<file path="src/rtl/arith_pkg.sv">
// Shared helpers for the arithmetic datapath blocks: slice sizing and legality checks.
package arith_pkg;

  // Ceiling log2; returns 0 for inputs of 0 or 1.
  function automatic int unsigned clog2(input int unsigned v);
    int unsigned r;
    int unsigned x;
    r = 0;
    x = (v > 0) ? v - 1 : 0;
    while (x > 0) begin
      r = r + 1;
      x = x >> 1;
    end
    return r;
  endfunction

  // Width of one carry-chain slice; a zero stage count degrades to a single slice.
  function automatic int unsigned slice_w(input int unsigned width, input int unsigned stages);
    return (stages == 0) ? width : width / stages;
  endfunction

  // A pipeline split is legal when every slice has the same non-zero width.
  function automatic bit stages_ok(input int unsigned width, input int unsigned stages);
    return (stages >= 1) && (stages <= width) && ((width % stages) == 0);
  endfunction

endpackage

</file>
<file path="src/rtl/adder_slice.sv">
// Combinational W-bit ripple-carry slice; also exposes the carry into its MSB.
module adder_slice #(
  parameter int unsigned W = 8
) (
  input  logic [W-1:0] a,
  input  logic [W-1:0] b,
  input  logic         cin,
  output logic [W-1:0] s,
  output logic         cout,
  output logic         c_msb_in
);

  logic [W:0] c;

  // Ripple the carry bit by bit through the slice.
  always_comb begin
    c    = '0;
    s    = '0;
    c[0] = cin;
    for (int i = 0; i < int'(W); i++) begin
      s[i]     = a[i] ^ b[i] ^ c[i];
      c[i + 1] = (a[i] & b[i]) | (c[i] & (a[i] ^ b[i]));
    end
  end

  assign cout     = c[W];
  assign c_msb_in = c[W-1];

endmodule

</file>
<file path="src/rtl/adder_pipe_nbit.sv">
// Pipelined N-bit adder: carry chain split into STAGES registered slices, valid/ready flow.
module adder_pipe_nbit
  import arith_pkg::*;
#(
  parameter int unsigned WIDTH  = 32,
  parameter int unsigned STAGES = 4
) (
  input  logic             clk,
  input  logic             rst,
  input  logic             in_valid,
  output logic             in_ready,
  input  logic [WIDTH-1:0] a,
  input  logic [WIDTH-1:0] b,
  input  logic             c_in,
  output logic             out_valid,
  input  logic             out_ready,
  output logic [WIDTH-1:0] sum,
  output logic             c_out,
  output logic             ovf
);

  localparam int unsigned SLICE_W = slice_w(WIDTH, STAGES);

  if (!stages_ok(WIDTH, STAGES)) begin : g_bad_params
    $error("adder_pipe_nbit: WIDTH must be a non-zero multiple of STAGES");
  end

  // Pipeline state: per-stage valid, skewed sum/operand-A bits, pending operand-B bits, carry.
  logic [STAGES-1:0] v;
  logic [STAGES-1:0] ld;
  logic [WIDTH-1:0]  ra [STAGES];
  logic [WIDTH-1:0]  rb [STAGES];
  logic [STAGES-1:0] rc;
  logic              ovf_q;

  // Stage inputs and slice results.
  logic [WIDTH-1:0]   sa  [STAGES];
  logic [WIDTH-1:0]   sb  [STAGES];
  logic [WIDTH-1:0]   na  [STAGES];
  logic [SLICE_W-1:0] ss  [STAGES];
  logic               sc  [STAGES];
  logic               sco [STAGES];
  logic               scm [STAGES];
  logic [STAGES-1:0]  vin;
  logic               down_ld;

  // Load enables ripple backwards from out_ready so a stalled pipe still fills its bubbles.
  always_comb begin
    ld      = '0;
    down_ld = out_ready;
    for (int k = int'(STAGES) - 1; k >= 0; k--) begin
      ld[k]   = !v[k] || down_ld;
      down_ld = ld[k];
    end
  end

  assign in_ready = ld[0];

  for (genvar k = 0; k < STAGES; k++) begin : g_stage
    localparam logic [WIDTH-1:0] MASK = WIDTH'({SLICE_W{1'b1}}) << (k * SLICE_W);

    // Stage 0 sees the ports; later stages see the previous stage's registers.
    if (k == 0) begin : g_first
      assign sa[k]  = a;
      assign sb[k]  = b;
      assign sc[k]  = c_in;
      assign vin[k] = in_valid;
    end else begin : g_next
      assign sa[k]  = ra[k-1];
      assign sb[k]  = rb[k-1];
      assign sc[k]  = rc[k-1];
      assign vin[k] = v[k-1];
    end

    adder_slice #(.W(SLICE_W)) u_slice (
      .a        (sa[k][k*SLICE_W +: SLICE_W]),
      .b        (sb[k][k*SLICE_W +: SLICE_W]),
      .cin      (sc[k]),
      .s        (ss[k]),
      .cout     (sco[k]),
      .c_msb_in (scm[k])
    );

    // Replace this stage's operand-A slice with its freshly computed sum bits.
    assign na[k] = (sa[k] & ~MASK) | (WIDTH'(ss[k]) << (k * SLICE_W));
  end

  // Advance the valid chain; data registers only move when a real operation arrives.
  always_ff @(posedge clk or posedge rst) begin
    if (rst) begin
      v     <= '0;
      rc    <= '0;
      ovf_q <= 1'b0;
      for (int k = 0; k < int'(STAGES); k++) begin
        ra[k] <= '0;
        rb[k] <= '0;
      end
    end else begin
      for (int k = 0; k < int'(STAGES); k++) begin
        if (ld[k]) begin
          v[k] <= vin[k];
          if (vin[k]) begin
            ra[k] <= na[k];
            rb[k] <= sb[k];
            rc[k] <= sco[k];
          end
        end
      end
      if (ld[STAGES-1] && vin[STAGES-1]) begin
        ovf_q <= sco[STAGES-1] ^ scm[STAGES-1];
      end
    end
  end

  assign out_valid = v[STAGES-1];
  assign sum       = ra[STAGES-1];
  assign c_out     = rc[STAGES-1];
  assign ovf       = ovf_q;

endmodule
</file>
<file path="config.mk">
export PLATFORM = ihp-sg13g2
export DESIGN_NAME = adder_pipe_nbit
export DESIGN_NICKNAME = d
export VERILOG_FILES = /design/src/rtl/arith_pkg.sv /design/src/rtl/adder_slice.sv /design/src/rtl/adder_pipe_nbit.sv
export SDC_FILE = /design/constraint.sdc
export NUM_CORES = 1
export LEC_CHECK = 0
export BUFFER_PORTS_ARGS = -buffer_cell sg13g2_buf_2
export CORE_MARGIN = 18
export CORE_UTILIZATION = 57
export CTS_BUF_LIST = sg13g2_buf_4
export DETAILED_ROUTE_END_ITERATION = 7
export PLACE_DENSITY_LB_ADDON = 0.05
export RECOVER_POWER = 25
export SETUP_SLACK_MARGIN = 0.3
export SLEW_MARGIN = 25
export SYNTH_ARGS = -nofsm -noshare
export SYNTH_HDL_FRONTEND = slang
export SYNTH_HIERARCHICAL = 1
export SYNTH_SLANG_ARGS = --single-unit
</file>
<file path="constraint.sdc">
create_clock -name clk -period 4.2 [get_ports clk]
set_input_delay 0 -clock clk [delete_from_list [all_inputs] [get_ports clk]]
set_output_delay 0 -clock clk [all_outputs]
set_load 0.02 [all_outputs]
</file>
==> results of run 1 <==
final timing paths:
path                            start      end  slack [ns]  depth (start not counted)
worst max-delay path             v[3]   rb[90]        2.36                          8
worst min-delay path             b[6]  ra[103]        0.08                          6
worst max register to register   v[3]   rb[90]        2.36                          8
worst min register to register    ovf      ovf        0.31                          2
max in group asynchronous         rst  rb[112]        2.73                          8
min in group asynchronous         rst   ra[95]        0.30                          3
layout make-up:
class / instances / share of cell area [%]
clock buffer: 49 / 3.94
timing repair buffer: 231 / 13.6
sequential: 185 / 50.2
multi-input combinational: 407 / 31.7
clock inverter: 7 / 0.211
inverter: 9 / 0.271
kinds of logic after synthesis:
group / share of synthesized area [%]
mux: 21.2
buf+inv: 4.23
compound gates: 4.14
flops: 58.6
simple gates: 5.66
xor+xnor: 6.11
sequential cells by signal, summed over array words and instances (netlist names):
register / cells
v: 4
ovf: 1
rc: 4
rb: 48
ra: 96
sum: 32
report_power, final:
| group | internal [mW] | total [mW] | switching (mW) |
|---|---|---|---|
| Sequential | 3.18 | 3.45 | 0.272 |
| Combinational | 0.741 | 1.29 | 0.546 |
| Clock | 0.432 | 0.841 | 0.409 |
| Total | 4.35 | 5.58 | 1.23 |
per-stage QoR:
| stage | instances | util, % | hold slack (ns) | power (mW) | worst slack [ns] |
|---|---|---|---|---|---|
| final | 888 | 67.7 | 0.0771 | 5.58 | 2.36 |
| after global routing | 888 | 67.7 | 0.0667 | 5.85 | 2.19 |
| after CTS | 888 | 67.9 | 0.0590 | 5.66 | 2.40 |
| after detailed placement | 759 | 60.7 | 0.193 | 4.77 | 2.42 |
| after global placement | 759 | 60.7 | 0.192 | 4.72 | 2.50 |
| after floorplan | 653 | - | 0.0968 | 4.48 | 0.852 |
routing by layer:
metal	track usage, %	vias up	routed length (um)
Metal5	0	-	0
Metal4	0	0	124
Metal3	12.2	28	9900
Metal2	21.0	2275	13800
Metal1	-	2851	-
cells in the mapped netlist:
| library cell | instances | area share (%) |
|---|---|---|
| xor2_1 | 16 | 1.5 |
| nand2_1 | 8 | 0.38 |
| mux2_2 | 7 | 0.90 |
| or2_1 | 8 | 0.47 |
| a21oi_1 | 24 | 1.4 |
| and2_1 | 8 | 0.47 |
| nand2_2 | 1 | 0.070 |
| or2_2 | 5 | 0.35 |
| buf_1 | 34 | 1.6 |
| o21ai_1 | 13 | 0.76 |
| nor3_1 | 8 | 0.47 |
| inv_1 | 9 | 0.32 |
| nor2b_2 | 1 | 0.082 |
| a21oi_2 | 4 | 0.38 |
| mux2_1 | 173 | 20 |
| dfrbpq_1 | 185 | 59 |
| a221oi_1 | 4 | 0.38 |
| buf_4 | 1 | 0.094 |
| xnor2_1 | 49 | 4.6 |
| nor2_2 | 4 | 0.28 |
| nor2b_1 | 4 | 0.23 |
| buf_2 | 10 | 0.59 |
| nor2_1 | 36 | 1.7 |
| buf_8 | 3 | 0.46 |
| nand4_1 | 1 | 0.070 |
| nand2b_1 | 8 | 0.47 |
| a21o_1 | 8 | 0.66 |
| nand3b_1 | 4 | 0.33 |
| buf_16 | 4 | 1.2 |
| a22oi_1 | 8 | 0.56 |
| nand3_1 | 5 | 0.29 |
worst reg2reg max path, stage by stage (launching register included):
cell	delay, ns
dfrbpq_1	0.18
nor2b_1	0.19
nand3_1	0.14
nand2_1	0.12
buf_1	0.19
buf_1	0.21
buf_1	0.23
buf_1	0.25
mux2_1	0.21
==> flow_summary.ini, run 1 <==
[timing]
drv_slew = 0
finalHoldViolations = 0
slew_headroom_pct = 87.7
worst_slew_pin_slew_ns = 0.309
final_min_period_over_clock_period_pct = 43.9
rsz0062_at_grt = false
period_needed_ns = 1.84
fin_setup_tns_ns = 0
fin_skew_ns = 0.00944
fmax_mhz = 542
drv_fanout = 1
finalSetupViolCount = 0

[status]
status = complete, but fails checks
failed_checks = max-fanout violations

[power]
power_density_nw_per_um2 = 309
vdd_ir_drop_max_v = 0.00300
leakage_nw = 676

[final_layout]
antennaDiodeCount = 0
nNetsFinal = 952
layout-drive-gt1-share_pct = 15.7
synthToLayoutAreaGrowth_pct = 16.9
layout_commonest_cell = dfrbpq_1
num-fill-cells = 1188
mostFrequentLayoutCells = dfrbpq_1, mux2_1, buf_1
multi_input_area_um2 = 5730
seq_area_um2 = 9060
design_area_um2 = 18100

[die]
die_x_um = 201
start_util_pct = 57.9
num_tap_cells = 0
core-area_um2 = 26700
rows = 43
ios = 105
die_area_um2 = 40300
die_y_um = 201

[worst_setup_path]
cp_slowest_cell = buf_1
critPathLaunchType = register
critical_path.top_delay_family = buffers and inverters
critPathKind = reg2reg
cp_data_arrival_time_ns = 2.12
crit_path_max_fanout = 8
end_kind = register
cp.required_ns = 4.48
worst_path_most_repeated_cell = buf_1
critPathBufInv = 4
critPathMaxStageDelay_ns = 0.25
cp_cell_sequence = nor2b_1 > nand3_1 > nand2_1 > buf_1 > buf_1 > buf_1 > buf_1 > mux2_1

[worst_hold_path]
min_path_type = in2reg

[global_routing]
grt_max_degree = 17
grt_pass1_vias = 5673
grt-ovfl-total = 0
groute.usage.overall_pct = 8.06
grt_pass1_wl_um = 37600
antenna_found_initial = 0

[placement]
gp_congestion = 0.544
numPortBuffers = 104
postPlaceCellArea_um2 = 16200
hpwl_um = 17600

[cts]
cts_resized = 0
cts_setup_buffers = 0
postCtsHoldBufs = 73
ctsRootBufferMaster = buf_4
cts_sinks = 185
cts_tree = done
insertion_delay_ns = 0.40
h-tree-depth = 5
clockBufferDepth = 3
numCtsBuffers = 49
clk_pin_slew_worst_paths_ns = 0.04

[logic_synthesis]
yosys_warnings = 7
yosysSeqAreaShare_pct = 58.6
synth.distinct_cells = 31
netlist_area_um2 = 15500
syn_avg_cell_area_um2 = 23.7
syn_inst = 653
synth_seq_cells = 185
syn_nets = 722

[run]
drv_cap = 0

[detailed_routing]
first_pass_iters = 4
drt_iter0_markers = 239
viasPerCell = 5.80
drc = 0
dr_total_vias = 5154
wl_per_cell_um = 26.8
wl_um = 23800
ant_nets = 0
(Power assumes the default switching activity.)
==> run 2: changes to the inputs <==
Settings changed: ABC_AREA set to 1.
Clock period 4.2 ns to 1.9 ns, I/O delays scaled along.
==> run 2 against run 1 <==
The run still ends with max-fanout violations unresolved. Critical path type is now in2reg. Routed wire length increased by 6.4%. Die area is 0.34% higher. First-iteration DRC count is 23% lower. Highest routed layer unchanged. Critical endpoint is now rc[0]. Sequential share of layout area shrank 1.1 points. Largest power group unchanged. Non-clock buffer count is 47 higher. Flip-flop and latch count stayed put. Final area grew 2.2%. Power grew 130%. Synthesized cell count is 34% higher.
==> flow_summary.ini, run 2 <==
[status]
status = complete, but fails checks
failed_checks = max-fanout violations

[die]
num_tap_cells = 0
die_x_um = 201
die_area_um2 = 40400
die_y_um = 201
core-area_um2 = 26800
rows = 43
start_util_pct = 58.0
ios = 105

[worst_setup_path]
cp_slowest_cell = dlygate4sd3_1
cp_cell_sequence = dlygate4sd3_1 > buf_2 > inv_4 > o21ai_1 > nand2_1 > nand2_2 > nand2_2 > nand2_2 > nand2_2 > nand2_2 > nand2_2 > nand2_2 > nand2_2 > nand2_2 > nand2_2 > nand2_2 > nand2_1 > nand2_1 > dlygate4sd3_1 > nand3_1 > nand2_1
critPathMaxStageDelay_ns = 0.36
cp_num_cells = 21
crit_path_max_fanout = 2
r2r_start = ra[56]
r2r-end = ovf
critPathKind = in2reg
worst_path_most_repeated_cell = nand2_2
end_kind = register
reg2reg_depth = 18
r2r_setup_slack_ns = 0.50
critPathLaunchType = input port
cp.required_ns = 2.18
cp_data_arrival_time_ns = 1.78
critical_path.top_delay_family = simple AND/OR/NAND/NOR gates
critPathBufInv = 4

[placement]
dp_slack_ns = 0.475
numPortBuffers = 104
hpwl_um = 19000
gp_congestion = 0.567

[logic_synthesis]
synth_xor_area_share_pct = 5.33
syn_inst = 873
yosys.area.top_type_share_pct = 58.4
yosys_warnings = 7
synth.top_cells.by_area = dfrbpq_1, nand2_1, mux2_1
yosys.cell_count.top_type = nand2_1
syn_nets = 942
synth_flop_cell = dfrbpq_1
netlist_area_um2 = 15500
syn_avg_cell_area_um2 = 17.8
synth.distinct_cells = 20
synthSimpleGateAreaFrac_pct = 19.1
ys_top_cells_by_count = nand2_1, dfrbpq_1, nand3_1
synth_comb_area_leader = simple AND/OR/NAND/NOR gates
synth.mux.area_fraction_pct = 5.61
synth_seq_cells = 185
synth_compound_gate_area_share_pct = 4.74
yosysSeqAreaShare_pct = 58.4
yosysTopAreaCell = dfrbpq_1

[final_layout]
layout_commonest_cell = nand2_1
largest_reg_flops = 96
seq_area_um2 = 9060
nNetsFinal = 1196
antennaDiodeCount = 0
mostFrequentLayoutCells = nand2_1, dfrbpq_1, buf_1
multi_input_area_um2 = 5400
num-fill-cells = 1265
largest_register = ra
synthToLayoutAreaGrowth_pct = 19.0
layout-drive-gt1-share_pct = 17.7

[worst_hold_path]
min_path_type = in2reg
hp-start = out_ready
timing.hold.worst_path_depth = 3
whs_endpoint = v[3]

[cts]
ctsRootBufferMaster = buf_4
clockBufferDepth = 3
cts_tree = done
cts_sinks = 185
numCtsBuffers = 49
h-tree-depth = 5
clk_pin_slew_worst_paths_ns = 0.04
insertion_delay_ns = 0.40
cts_resized = 0

[timing]
fin_skew_ns = 0.0144
drv_fanout = 1
period_needed_ns = 1.50
fin_setup_tns_ns = 0
layout_setup_ws_ns = 0.405
finalSetupViolCount = 0
worst_slew_pin_slew_ns = 0.419
final_min_period_over_clock_period_pct = 78.7
rsz0062_at_grt = false
slew_headroom_pct = 83.3
finalHoldViolations = 0
fmax_mhz = 669
drv_slew = 0

[power]
power_density_nw_per_um2 = 704
leakage_nw = 641
vdd_ir_drop_max_v = 0.00627

[detailed_routing]
first_pass_iters = 4
viasPerCell = 5.43
dr_total_vias = 6142
ant_nets = 0
drc = 0
wl_um = 25300
wl_per_cell_um = 22.4
drt_iter0_markers = 185

[global_routing]
groute.usage.overall_pct = 8.53
grt_pass1_vias = 6613
grt_pass1_wl_um = 40700
grt_max_degree = 17
antenna_found_initial = 0
grt-ovfl-total = 0

[run]
drv_cap = 0
## run 2: logic make-up (layout without fill, tap and decap cells)
| family | after synthesis | count (layout) |
|---|---|---|
| flops | 185 | 185 |
| compound gates | 81 | 81 |
| xor+xnor | 57 | 57 |
| simple gates | 366 | 366 |
| buf+inv | 136 | 395 |
| mux | 48 | 48 |
## run 2: tightest hold or removal path, delay by kind of cell
family,cells,cell delay (ns)
buffers and inverters,2,0.44
AO/OA/AOI/OAI,1,0.06
## run 2: layout make-up
cell class / instances / share of cell area [%]
clock buffers: 49 / 3.85
multi-input cells: 552 / 29.2
inverters: 61 / 1.92
repair buffers: 278 / 15.7
flip-flops and latches: 185 / 49.1
clock inverters: 7 / 0.206
## run 2: stage by stage
stage | area (um^2) | utilization [%] | total power [mW] | cells | hold WS [ns]
2_1_floorplan | 15500 | - | 10.4 | 873 | 0.0814
6_report | 18500 | 69.0 | 13.0 | 1132 | 0.138
4_1_cts | 18500 | 69.0 | 13.1 | 1129 | 0.0692
3_3_place_gp | 16500 | 61.5 | 11.0 | 996 | 0.174
3_5_place_dp | 16500 | 61.5 | 11.2 | 996 | 0.172
5_1_grt | 18500 | 69.0 | 13.7 | 1132 | 0.106
## run 2: worst max-delay path by stage
stage / start / end / slack, ns
2_1_floorplan: rc[2] / ovf / 0.62
3_3_place_gp: rc[2] / ovf / 0.55
3_5_place_dp: v[3] / ra[117] / 0.47
4_1_cts: v[3] / rb[110] / 0.33
5_1_grt: c_in / rc[0] / 0.30
6_report: c_in / rc[0] / 0.40
## run 2: layer usage
layer | wire, um | track usage, %
Metal5 | 0 | 0
Metal4 | 192 | 0
Metal3 | 12500 | 15.1
Metal2 | 12700 | 19.4
## run 2: report_power, final
| part | internal, mW | switching (mW) |
|---|---|---|
| Sequential | 7.25 | 0.523 |
| Combinational | 1.65 | 1.72 |
| Clock | 0.954 | 0.890 |
## run 2: what timing repair did
action / CTS / global route
setup buffers: 0 / 3
hold buffers: 77 / 1
setup endpoints to repair: 0 / 3
hold endpoints to repair: 66 / 1
